**src/rtl/heartbeat_pwm.sv**
```systemverilog
`default_nettype none
// ============================================================================
//  Module      : heartbeat_pwm
//  Description : "Lub-dub" double-pulse brightness envelope stepped by the
//                rising edges of a slow divided clock, driving an LED through
//                a glitch-free PWM carrier at clk/2^PWM_BITS.
//  Revision    : 1.0 - initial release
// ============================================================================
module heartbeat_pwm #(
  parameter int PWM_BITS   = 8,
  parameter int STEP       = 8,
  parameter int PEAK1      = 255,
  parameter int PEAK2      = 160,
  parameter int GAP_TICKS  = 20,
  parameter int REST_TICKS = 60
) (
  input  logic                clk,
  input  logic                rst_n,
  input  logic                step_clk,
  input  logic                enable,
  output logic                led_out,
  output logic [PWM_BITS-1:0] duty,
  output logic [2:0]          phase,
  output logic                beat_pulse
);

  // Gap/rest counter only needs to reach the larger of the two tick counts.
  localparam int CNT_MAX = (GAP_TICKS > REST_TICKS) ? GAP_TICKS : REST_TICKS;
  localparam int CNT_W   = (CNT_MAX > 1) ? $clog2(CNT_MAX) : 1;

  localparam logic [2:0] IDLE  = 3'd0;
  localparam logic [2:0] RISE1 = 3'd1;
  localparam logic [2:0] FALL1 = 3'd2;
  localparam logic [2:0] GAP   = 3'd3;
  localparam logic [2:0] RISE2 = 3'd4;
  localparam logic [2:0] FALL2 = 3'd5;
  localparam logic [2:0] REST  = 3'd6;

  // Rise comparisons are done one bit wider so duty+STEP can never wrap.
  localparam logic [PWM_BITS:0]   STEP_X    = (PWM_BITS+1)'(STEP);
  localparam logic [PWM_BITS:0]   PEAK1_X   = (PWM_BITS+1)'(PEAK1);
  localparam logic [PWM_BITS:0]   PEAK2_X   = (PWM_BITS+1)'(PEAK2);
  localparam logic [PWM_BITS-1:0] STEP_D    = PWM_BITS'(STEP);
  localparam logic [PWM_BITS-1:0] PEAK1_D   = PWM_BITS'(PEAK1);
  localparam logic [PWM_BITS-1:0] PEAK2_D   = PWM_BITS'(PEAK2);
  localparam logic [PWM_BITS-1:0] PWM_TOP   = '1;
  localparam logic [CNT_W-1:0]    GAP_LAST  = CNT_W'(GAP_TICKS - 1);
  localparam logic [CNT_W-1:0]    REST_LAST = CNT_W'(REST_TICKS - 1);

  logic                step_d;
  logic                tick;
  logic [2:0]          state;
  logic [2:0]          state_nxt;
  logic [PWM_BITS-1:0] duty_nxt;
  logic [CNT_W-1:0]    cnt;
  logic [CNT_W-1:0]    cnt_nxt;
  logic                pulse_nxt;
  logic [PWM_BITS:0]   sum_ext;
  logic                peak1_hit;
  logic                peak2_hit;
  logic                floor_hit;
  logic                gap_done;
  logic                rest_done;
  logic [PWM_BITS-1:0] pwm_cnt;
  logic [PWM_BITS-1:0] shadow;

  // Delay step_clk one clk so its rising edge becomes a one-clk tick.
  always_ff @(posedge clk or negedge rst_n) begin
    if (!rst_n) step_d <= 1'b0;
    else        step_d <= step_clk;
  end

  assign tick      = step_clk & ~step_d;
  assign sum_ext   = {1'b0, duty} + STEP_X;
  assign peak1_hit = (sum_ext >= PEAK1_X);
  assign peak2_hit = (sum_ext >= PEAK2_X);
  assign floor_hit = (duty <= STEP_D);
  assign gap_done  = (cnt == GAP_LAST);
  assign rest_done = (cnt == REST_LAST);
  assign phase     = state;

  // Envelope state register.
  always_ff @(posedge clk or negedge rst_n) begin
    if (!rst_n) state <= IDLE;
    else        state <= state_nxt;
  end

  // Next-state logic; the envelope only advances on a tick.
  always_comb begin
    state_nxt = state;
    if (tick) begin
      case (state)
        IDLE:    if (enable)    state_nxt = RISE1;
        RISE1:   if (peak1_hit) state_nxt = FALL1;
        FALL1:   if (floor_hit) state_nxt = GAP;
        GAP:     if (gap_done)  state_nxt = RISE2;
        RISE2:   if (peak2_hit) state_nxt = FALL2;
        FALL2:   if (floor_hit) state_nxt = REST;
        // enable is only sampled here, so dropping it never cuts a beat short.
        REST:    if (rest_done) state_nxt = enable ? RISE1 : IDLE;
        default: state_nxt = IDLE;
      endcase
    end
  end

  // Per-state duty, counter and beat-marker updates applied on a tick.
  always_comb begin
    duty_nxt  = duty;
    cnt_nxt   = cnt;
    pulse_nxt = 1'b0;
    if (tick) begin
      case (state)
        IDLE: duty_nxt = '0;
        RISE1: begin
          if (peak1_hit) begin
            duty_nxt  = PEAK1_D;
            pulse_nxt = 1'b1;
          end else begin
            duty_nxt = sum_ext[PWM_BITS-1:0];
          end
        end
        RISE2: begin
          if (peak2_hit) duty_nxt = PEAK2_D;
          else           duty_nxt = sum_ext[PWM_BITS-1:0];
        end
        FALL1, FALL2: begin
          if (floor_hit) begin
            duty_nxt = '0;
            cnt_nxt  = '0;
          end else begin
            duty_nxt = duty - STEP_D;
          end
        end
        GAP: begin
          duty_nxt = '0;
          cnt_nxt  = gap_done ? '0 : cnt + 1'b1;
        end
        REST: begin
          duty_nxt = '0;
          cnt_nxt  = rest_done ? '0 : cnt + 1'b1;
        end
        default: begin
          duty_nxt = '0;
          cnt_nxt  = '0;
        end
      endcase
    end
  end

  // Envelope datapath registers.
  always_ff @(posedge clk or negedge rst_n) begin
    if (!rst_n) begin
      duty       <= '0;
      cnt        <= '0;
      beat_pulse <= 1'b0;
    end else begin
      duty       <= duty_nxt;
      cnt        <= cnt_nxt;
      beat_pulse <= pulse_nxt;
    end
  end

  // PWM carrier: duty is latched only at the wrap so a period is never split.
  always_ff @(posedge clk or negedge rst_n) begin
    if (!rst_n) begin
      pwm_cnt <= '0;
      shadow  <= '0;
      led_out <= 1'b0;
    end else begin
      pwm_cnt <= pwm_cnt + 1'b1;
      if (pwm_cnt == PWM_TOP) shadow <= duty;
      led_out <= (pwm_cnt < shadow);
    end
  end

endmodule
`default_nettype wire

```
**config.mk**
```make
export PLATFORM = asap7
export DESIGN_NAME = heartbeat_pwm
export DESIGN_NICKNAME = d
export VERILOG_FILES = /design/src/rtl/heartbeat_pwm.sv
export SDC_FILE = /design/constraint.sdc
export NUM_CORES = 1
export LEC_CHECK = 0
export BUFFER_PORTS_ARGS = -buffer_cell BUFx2_ASAP7_75t_R
export CORE_MARGIN = 2.5
export CORE_UTILIZATION = 60
export CORNER = WC
export DETAILED_ROUTE_END_ITERATION = 16
export GPL_TIMING_DRIVEN = 0
export PLACE_DENSITY_LB_ADDON = 0.05
export SYNTH_ARGS = -nofsm -noshare
export SYNTH_HDL_FRONTEND = slang
export SYNTH_SLANG_ARGS = --single-unit
```
**constraint.sdc**
```tcl
# times in ps, capacitances in fF
create_clock -name clk -period 640 [get_ports clk]
set_input_delay 96 -clock clk [delete_from_list [all_inputs] [get_ports clk]]
set_output_delay 96 -clock clk [all_outputs]
set_load 5 [all_outputs]
```
==> results of run 1 <==
[stage by stage]
| step | hold WS [ps] | utilization | power, mW |
|---|---|---|---|
| 5_1_grt | 14.4 | 0.751 | 0.202 |
| 4_1_cts | 18.0 | 0.751 | 0.195 |
| 2_1_floorplan | 67.8 | - | 0.150 |
| 3_5_place_dp | 90.2 | 0.734 | 0.166 |
| 6_report | 19.8 | 0.751 | 0.195 |
| 3_3_place_gp | 89.8 | 0.734 | 0.165 |
[flip-flops by register name, summed over array words and instances (netlist names)]
signal	count
pwm_cnt	8
cnt	6
duty	6
shadow	6
phase	3
beat_pulse	1
led_out	1
step_d	1
[worst paths after layout]
kind / from / endpoint / cells past startpoint
max in group asynchronous: rst_n / shadow[7] / 1
setup reg to reg: pwm_cnt[0] / shadow[5] / 7
setup / recovery: pwm_cnt[0] / shadow[5] / 7
min in group asynchronous: rst_n / led_out / 1
hold reg to reg: pwm_cnt[0] / pwm_cnt[0] / 0
hold / removal: step_clk / step_d / 1
[worst max-delay path, cell delays in order, from the launching register on]
cell	delay (ps)
DFFASRHQNx1	118
OR3x1	67
OR2x2	49
OR3x1	61
OR3x1	72
BUFx6f	45
NAND2x1	19
OA21x2	35
[cell type report]
cell class                      instances  area, um2  share of cell area
Tie cell                               32       1.40              0.0423
Timing Repair Buffer                   16       1.17              0.0352
Buffer                                 13       1.36              0.0410
Multi-Input combinational cell        133       13.8               0.417
Tap cell                               48       1.40              0.0423
Sequential cell                        32       12.1               0.367
Clock buffer                            7      0.714              0.0216
Inverter                               24       1.14              0.0344
[power groups by stage]
stage	Clock, mW	Sequential [mW]	Combinational, mW
3_5_place_dp	0	0.0528	0.113
3_3_place_gp	0	0.0527	0.112
6_report	0.0292	0.0519	0.114
4_1_cts	0.0296	0.0518	0.113
2_1_floorplan	0	0.0518	0.0978
5_1_grt	0.0309	0.0525	0.119
[kinds of logic after synthesis]
kind of cell               synth area share
buffers and inverters                0.0876
AOI/OAI and AO/OA                     0.204
and+or+nand+nor                       0.232
xor gates and xnor gates             0.0394
other                               0.00154
DFF                                   0.426
adders and majority gates           0.00922
[Yosys cell counts (4+ instances only)]
cell type    instances
OR2x2                6
INVx1               21
OR3x1               13
NAND2x1             14
XOR2x2               4
BUFx3                5
OA21x2              10
BUFx6f               4
AND2x2              11
AND3x1               5
DFFASRHQNx1         32
AO21x1              12
OR4x1                7
NOR2x1               9
OAI21x1              8
OA211x2              7
AO32x1               5
[per-layer routing]
layer,up-vias,global-route usage
M1,776,-
M2,1116,0.102
M3,143,0.0870
M4,14,0.0155
M5,0,0.0109
M6,0,0
M7,-,0
==> summary by stage, run 1 <==
Timing
The part of the cycle the worst path needs is 0.776. For the finished layout, the period the worst path requires is 497 ps. The max-slew headroom at the worst pin is 0.338. The minimum setup slack in the final design is 143 ps. Setup repair after global routing left no endpoint under its margin. At the pin with the least slew margin, the transition time is 212 ps. The number of pins exceeding their max-slew limit in the final report is 0. For this run, the top clock speed supported by timing is 2010 MHz. The count of endpoints failing hold in the final timing report is 0. Setup violations remaining at the end of the flow were counted as 0. The setup TNS is 0 ps. The worst clock skew is slightly below 8 ps.

Clock network
The quantity of hold-fixing buffers added after cts is 0. Once the clock tree was built, the setup fixing pass inserted 0 buffers. The tree is rooted in a BUFx2. The maximum buffer depth of the clock tree is 2. The maximum level of the CTS H-tree is 2.

TritonCTS built the clock tree. The post-CTS resize count is 0. The post-CTS clock slew at the launch and capture registers of the worst setup and hold paths is 46 ps.

The later-pin clock latency in the skew report is 75 ps. The total number of clock tree sinks is 32. Clock tree synthesis inserted a total of 5 buffers.

Place
The setup slack after placement is 153 ps. In this run the tool buffered the top-level ports with 16 buffer cells. The number of placed instances, taps included, is 298. The wire-length estimate of the detail-placed layout is 373 um. The placer's final routability congestion estimate is ~0.52. The total cell area at the placement stage is 32.4 um2.

Synth
Of the post-synthesis cell area, the dominant cell type holds 0.426. The average footprint of a synthesized cell is around 0.14 um2. The number of synthesized register bits is 32.

Counting flops with an async set or reset pin after synthesis yields a share of 1.00. After synthesis, the cell types taking the most area are DFFASRHQNx1, NAND2x1, OR3x1, AO21x1, OA21x2. Synthesis produced a netlist whose cell count is 203. The cell area that synthesis handed to floorplanning was 28.5 um2. The post-synthesis sequential area ratio is 0.426.

For this run, the number of Yosys warnings is 1. For this run, the leading register cell type out of synthesis is DFFASRHQNx1. The cell type with the largest total area after synthesis is DFFASRHQNx1. Synthesis instantiated 31 different standard cells from the library.

Outcome
The flow ran to the end, and the final reports show no timing, DRC or antenna violations.

Pwr
The analysis attributes to cell leakage a power of roughly 350 nW. The share of total power dissipated in combinational logic is 0.583. Power spread over the standard cell area amounts to between 5000 and 6000 nW/um2.

Cell internal power was estimated by the tool at 0.110 mW. The switching share of total power is 0.434. The switching power total is 0.0844 mW. The worst IR drop on VDD is between 1000 and 1500 uV. The sequential power share is 0.267. The share of power burned in the clock network is 0.150.

Route
The detailed-routing wirelength on M2 is 177 um. The count of nets left with antenna violations once routing finished came out at 0. Detailed routing inserted a total of 2049 vias.

The number of iterations in the first detailed-routing pass is 3. The detailed-routed wire length on M3 is roughly 250 um. Dividing the detail-routed via count by the number of cells gives 6.72. Dividing the detail-routed wire length by the instance count gives 1.63 um. The routed design uses 56 um of M4 wire. The detailed router's first-iteration violation count is 72. The top metal layer carrying routed signals is M5.

The final layout contains routed wiring with a total length of approximately 500 um. The post-route DRC violation count is 0.

Critical path
By startpoint and endpoint, the worst setup path is classified as reg -> reg. STA puts the critical path data arrival time at around 540 ps. STA puts the critical path data required time at 687 ps. The worst setup path is launched from a register. Along the worst path, the maximum fanout reaches 10. The worst register-to-register path has a setup slack of 143 ps. The capturing element type of the critical path is a register.

Floorplanning
The horizontal die dimension is 11.9 um. The initialized floorplan defines 24 standard-cell rows. For this configuration, the core starts out at a cell density of 0.645. The top-level I/O count is 17. The floorplan step set the die height to about 12 um. The area of the placeable core is 44.1 um2.

The total die area is 141 um2.

Cells and area
Of the cells placed in the final design, the portion with a size suffix greater than 1 is 0.327. The library cells used most frequently in the layout, excluding fill and tap cells, are DFFASRHQNx1, TIEHIx1, BUFx2. The layout overhead on the synthesized area is 16.3%.

The post-layout instance area is between 30 and 40 um2. At the end of the flow, the number of nets in the layout was 261. The layout has 242 filler cells. Excluding fillers, the count of instances in the completed layout stands at 305. 0 antenna diodes ended up in the layout.

Global route
The via count of the first global-routing pass was 1756. The global-route wire length before repair is 825 um. Global routing finished with a remaining overflow of 0. The total routing usage reported by global routing is 0.0445. The pin count of the biggest net entering global routing is 33.

Job
The tool flagged a number of max-cap violations equal to 0.

Hold path
The worst hold-check path type is in -> reg.
Note: power is estimated with default switching activity, not from simulation.
==> run 2, diff against run 1 <==
clock period = 500 ps   (was 640 ps; I/O delays follow)
==> run 2 against run 1 <==
  * Wire length rose by 1.0%
  * Clock skew rose by 0.49 ps
  * Sequential power rose by 28%
  * Non-clock buffer count rose by 3
  * Count of clock-buffer cells in the layout did not move
  * Critical path type unchanged
  * Largest cell class unchanged
==> summary by stage, run 2 (synthesized netlist as in run 1, its figures left out) <==
Cells and area
The post-layout instance area is 33.3 um2 (+0.66%). The library cells used most frequently in the layout, excluding fill and tap cells, are DFFASRHQNx1, TIEHIx1, BUFx2. The total number of nets in the final design was 264 (+1.1%). The layout overhead on the synthesized area is 17.1%. Counting flops per register, the top entry is pwm_cnt. The share of layout cells above drive strength 1 is 0.335 (+0.00777).

The antenna diode count is 0 (unchanged). The flip-flop count of the largest register after layout came to 8 (unchanged).

Pwr
The internal power component is 0.141 mW (+28%). The total power density per cell area came to 7470 nW/um2 (+27%). The share of power burned in the clock network was 0.151 (about the same). The switching share of total power was 0.434 (about the same).

The switching power total came to 0.108 mW (+28%). The leakage power summed over all cells is 359 nW (+1.3%). The worst IR drop on VDD is 1790 uV (+27%).

The combinational power share is 0.582 (about the same). The sequential power share is 0.267 (about the same).

Global route
The pin count of the biggest net entering global routing is 33 (unchanged). The total routing usage reported by global routing is 0.0446 (+0.000150). The sum of overflow across all layers after global routing came to 0 (unchanged). The global-route wire length before repair was 829 um (+0.48%). The via count of the first global-routing pass is 1761 (+0.28%).

Clock network
The post-CTS clock slew at the launch and capture registers of the worst setup and hold paths was 48 ps (+2 ps). TritonCTS built the clock tree. The CTS buffer count is 5 (unchanged). The later-pin clock latency in the skew report is 76 ps (about the same). The total number of clock tree sinks is 32 (unchanged).

The maximum buffer depth of the clock tree is 2 (unchanged). The clock root buffer master is BUFx2. The maximum level of the CTS H-tree is 2 (unchanged).

Route
The number of iterations in the first detailed-routing pass is 3 (unchanged). The final routed wirelength across all metal layers is 502 um (+1.0%). The routed length per instance came to 1.63 um (about the same).

The post-route DRC violation count was 0 (unchanged). The vias per cell is 6.58 (-2.1%). The number of vias in the routed layout is 2026 (-1.1%). The remaining antenna violation count after routing is 0 (unchanged). The detailed router's first-iteration violation count is 91 (+26%).

Timing
The fmax came to 2050 MHz (+1.6%). The post-layout minimum cycle time is 489 ps (-7.58 ps). The final setup violation count is 0 (unchanged). The worst clock skew is 8.27 ps (+0.488 ps). The count of endpoints failing hold in the final timing report is 0 (unchanged). The number of pins exceeding their max-slew limit in the final report is 0 (unchanged). The part of the cycle the worst path needs is 0.978 (+0.202). The tightest hold margin is 24.3 ps (+4.53 ps). The max-slew headroom at the worst pin is 0.330 (-0.00794). The slew at the pin closest to its max-slew limit is 215 ps (+2.54 ps).

Critical path
The family with the most delay on the worst path is simple AND/OR/NAND/NOR gates. Traced cell by cell, the critical path runs through OR3x1, OR2x2, OR3x1, OR3x1, BUFx6f, NAND2x1, OA21x2. The critical path startpoint category is a register.

The largest incremental delay on the critical path came to 112 ps (-7 ps). The capturing element type of the critical path is a register. On the critical path, the stage with the largest delay is an instance of DFFASRHQNx1.

The cell that appears most often on the critical path is OR3x1. The number of buffers and inverters on the critical path is 1 (unchanged). The category of the most critical setup path is reg -> reg. The largest fanout on the critical path is 10 (unchanged).

The arrival time at the worst endpoint was 536 ps (-7 ps). The data required time of the worst path was 547 ps (-140 ps).

Place
The count of buffers inserted at the top-level ports was 16 (unchanged). The total half-perimeter wirelength after legalization and detailed placement was 373 um (unchanged). The placer's final routability congestion estimate is 0.523 (unchanged). The total cell area at the placement stage came to 32.4 um2 (unchanged).

Job
The reported max-cap violation count is 0 (unchanged).

Floorplanning
The area of the placeable core is 44.1 um2 (unchanged). The vertical die dimension is 11.9 um (unchanged). The total die area is 141 um2 (unchanged). The number of standard-cell rows in the floorplan is 24 (unchanged). The starting density of the core is 0.645 (unchanged).

The horizontal die dimension is 11.9 um (unchanged). The top-level I/O count is 17 (unchanged).

Outcome
The flow ran to the end, and the final reports show no timing, DRC or antenna violations.

Hold path
The worst hold-check path type is in -> reg.
==> run 2: cell types whose count changed in the layout (fill, tap and decap cells not counted) <==
cell / change
BUFx2: +3
==> run 2: what timing repair did <==
action	4_1_cts	5_1_grt
setup buffers	0	2
hold buffers	1	0
gates resized for setup	0	0
setup endpoints to repair	0	3
hold endpoints to repair	1	0
==> run 2: power by group through the flow <==
stage	sequential [mW]	clock, mW	combinational, mW
after floorplan	0.0663	0	0.125
after global placement	0.0675	0	0.144
after detailed placement	0.0675	0	0.145
after CTS	0.0663	0.0379	0.145
after global routing	0.0672	0.0396	0.152
final	0.0665	0.0375	0.145
==> run 2: final cells by class <==
cell class                      instances  area (um2)
Sequential cell                        32        12.1
Fill cell                             242        10.8
Clock buffer                            7       0.714
Buffer                                 13        1.36
Multi-Input combinational cell        133        13.8
Tie cell                               32        1.40
Tap cell                               48        1.40
Timing Repair Buffer                   19        1.39
Inverter                               24        1.14
==> run 2: routing by layer <==
metal / share of wire / routed length, um / vias to the layer above / track usage
M7: 0 / 0 / - / 0
M6: 0 / 0 / 0 / 0
M5: 0.022 / 11 / 0 / 0.0109
M4: 0.11 / 53 / 15 / 0.0155
M3: 0.51 / 256 / 128 / 0.0874
M2: 0.36 / 180 / 1101 / 0.103
M1: - / - / 782 / -
==> run 2: final timing paths <==
check	to	startpoint	cells after the start	slack [ps]
min in group asynchronous	beat_pulse	rst_n	1	33
min	step_d	step_clk	2	24
min reg2reg	shadow[6]	shadow[6]	2	101
max reg2reg	shadow[5]	pwm_cnt[1]	7	11
max	shadow[5]	pwm_cnt[1]	7	11
max in group asynchronous	cnt[4]	rst_n	1	415
==> run 2: metrics by stage <==
| step | total power, mW | util | TNS (ps) | std cells | setup WS (ps) |
|---|---|---|---|---|---|
| 3_3_place_gp | 0.211 | 0.734 | 0 | 298 | 16.3 |
| 3_5_place_dp | 0.212 | 0.734 | 0 | 298 | 13.0 |
| 4_1_cts | 0.249 | 0.752 | 0 | 306 | 4.32 |
| 5_1_grt | 0.259 | 0.756 | -0.0899 | 308 | -0.0899 |
| 2_1_floorplan | 0.191 | - | 0 | 234 | 36.1 |
| 6_report | 0.249 | 0.756 | 0 | 308 | 11.0 |
==> run 3, diff against run 2 <==
CORE_UTILIZATION = 62   (was 60)
CTS_BUF_LIST = BUFx4_ASAP7_75t_R BUFx8_ASAP7_75t_R   (was unset)
==> run 3 against run 2 <==
  * Core utilization increased by 1.5 points
  * Sequential power about the same
  * Largest power group unchanged
  * Final area increased by 0.31%
  * Wire length decreased by 1.2%
  * Highest routed layer unchanged
  * Die area decreased by 1.9%
  * Largest cell class unchanged
  * Critical path type unchanged
  * Global-route usage increased by 0.13 points
  * Sequential share of layout area decreased by 0.11 points
==> summary by stage, run 3 (synthesized netlist as in run 1, its figures left out) <==
Timing
The setup TNS was 0 ps (unchanged). The worst clock skew came to 4.17 ps (-4.10 ps). The number of pins exceeding their max-slew limit in the final report is 0 (unchanged). The max-slew headroom at the worst pin is 0.330 (about the same). The final setup violation count is 0 (unchanged).

Setup repair after global routing left no endpoint under its margin. The minimum setup slack in the final design came to 13.0 ps (+1.96 ps). The post-layout minimum cycle time came to 487 ps (-1.96 ps). The part of the cycle the worst path needs is 0.974 (-0.00393). The slew at the pin closest to its max-slew limit is 215 ps (+0.0144 ps).

The count of endpoints failing hold in the final timing report is 0 (unchanged). The fmax was 2050 MHz (+0.40%). The tightest hold margin is 26.9 ps (+2.53 ps).

Critical path
The worst setup path is captured at a register. The data required time of the worst path came to 551 ps (+4 ps). STA classifies the critical path startpoint as a register. The largest incremental delay on the critical path was 110 ps (-2 ps). By instance count, the cell type seen most on the critical path is OR3x1. Walking the worst path, the cells encountered are OR3x1, OR2x2, OR3x1, OR3x1, BUFx6f, NAND2x1, OA21x2. The largest fanout on the critical path came to 10 (unchanged). The slowest cell on the critical path is DFFASRHQNx1. The category of the most critical setup path is reg -> reg. The arrival time at the worst endpoint was 538 ps (+2 ps).

Cells and area
The post-layout instance area is 33.4 um2 (+0.31%). The antenna diode count is 0 (unchanged). The flip-flop count of the largest register after layout was 8 (unchanged). The register ranked first by flip-flop count is pwm_cnt.

The total number of nets in the final design is 265 (+0.38%). The layout overhead on the synthesized area is 17.4%. In the layout the commonest cells are DFFASRHQNx1, TIEHIx1, BUFx2. The share of layout cells above drive strength 1 is 0.340 (+0.00508).

Floorplanning
The number of standard-cell rows in the floorplan is 24 (unchanged). The total die area is 139 um2 (-1.9%). The horizontal die dimension is 11.8 um (-0.94%). The area of the placeable core was 43.4 um2 (-1.6%). The starting density of the core is 0.656 (+0.0104). The top-level I/O count came to 17 (unchanged). The vertical die dimension is 11.8 um (-0.94%).

Route
The remaining antenna violation count after routing is 0 (unchanged). The final routed wirelength across all metal layers is 496 um (-1.2%). The number of iterations in the first detailed-routing pass was 2 (-1). The detailed router's first-iteration violation count is 71 (-22%).

The routed length per instance is 1.60 um (-1.8%). The number of vias in the routed layout was 2072 (+2.3%). The vias per cell was 6.68 (+1.6%). The post-route DRC violation count is 0 (unchanged).

Hold path
The worst hold path belongs to the class in -> reg.

Outcome
The flow ran to the end, and the final reports show no timing, DRC or antenna violations.

Clock network
TritonCTS built the clock tree. The CTS buffer count is 5 (unchanged). The maximum buffer depth of the clock tree is 2 (unchanged). The maximum level of the CTS H-tree is 2 (unchanged).

The total number of clock tree sinks is 32 (unchanged). The post-CTS resize count is 0 (unchanged). In this run the clock root is driven by a BUFx4.

The later-pin clock latency in the skew report is 78 ps (+2 ps). The post-CTS clock slew at the launch and capture registers of the worst setup and hold paths is 30 ps (-17 ps).

Pwr
The total power density per cell area came to 7460 nW/um2 (-0.14%). The leakage power summed over all cells is 362 nW (+0.72%). The total design power came to 0.249 mW (+0.17%).

The worst IR drop on VDD is 1870 uV (+4.4%).

Global route
The sum of overflow across all layers after global routing is 0 (unchanged). The pin count of the biggest net entering global routing is 33 (unchanged). The total routing usage reported by global routing is 0.0459 (+0.00129). The global-route wire length before repair is 838 um (+1.1%).

The via count of the first global-routing pass is 1817 (+3.2%).

Job
The reported max-cap violation count was 0 (unchanged).

Place
The total cell area at the placement stage came to 32.4 um2 (unchanged). The total half-perimeter wirelength after legalization and detailed placement is 370 um (-0.83%). The count of buffers inserted at the top-level ports is 16 (unchanged).

The placer's final routability congestion estimate is 0.511 (-2.2%). The setup slack after placement is 11.8 ps (-1.24 ps).
-- run 3: cell types whose count changed in the layout (fill, tap and decap cells not counted) --
cell / delta
BUFx2: -4
INVx3: +1
INVx2: +1
BUFx4: +6
BUFx8: -2
-- run 3: path summary, 6_finish.rpt --
path | startpoint | endpoint | slack, ps | depth (start not counted)
hold / removal | step_clk | step_d | 27 | 2
max in group asynchronous | rst_n | phase[1] | 420 | 1
setup / recovery | pwm_cnt[0] | shadow[6] | 13 | 7
setup reg to reg | pwm_cnt[0] | shadow[6] | 13 | 7
min in group asynchronous | rst_n | pwm_cnt[7] | 34 | 1
hold reg to reg | pwm_cnt[0] | pwm_cnt[0] | 83 | 0
-- run 3: where the power goes --
part | total, mW | internal (mW) | switching, mW
sequential | 0.0667 | 0.0584 | 0.00820
combinational | 0.145 | 0.0640 | 0.0805
clock | 0.0379 | 0.0179 | 0.0200
-- run 3: per-stage QoR --
stage,util,instances
final,0.770,310
after global routing,0.770,310
after floorplan,-,234
after CTS,0.765,307
after global placement,0.746,298
after detailed placement,0.746,298
-- run 3: per-layer routing --
metal | part of all wire | global-route usage | up-vias | wire [um]
M7 | 0 | 0 | - | 0
M6 | 0 | 0 | 0 | 0
M5 | 0.018 | 0.0125 | 0 | 9
M4 | 0.11 | 0.0209 | 15 | 54
M3 | 0.50 | 0.0899 | 134 | 249
M2 | 0.37 | 0.100 | 1138 | 182
M1 | - | - | 785 | -
-- run 3: layout make-up --
| cell class | count | area [um2] |
|---|---|---|
| buffer | 13 | 1.36 |
| tie | 32 | 1.40 |
| tap | 48 | 1.40 |
| clock buffer | 6 | 0.612 |
| inverter | 24 | 1.14 |
| clock inverter | 2 | 0.131 |
| timing repair buffer | 20 | 1.46 |
| fill | 233 | 9.97 |
| multi-input combinational | 133 | 13.8 |
| sequential | 32 | 12.1 |
-- run 3: what timing repair did --
| item | 4_1_cts | 5_1_grt |
|---|---|---|
| hold buffers | 1 | 0 |
| setup endpoints to repair | 0 | 3 |
| hold endpoints to repair | 1 | 0 |
| setup buffers | 0 | 3 |
-- run 3: critical path, delay by kind of cell (launching register included) --
kind / cells / cell delay [ps]
compound gates: 1 / 34
buf+inv: 1 / 46
flops: 1 / 110
simple gates: 5 / 268
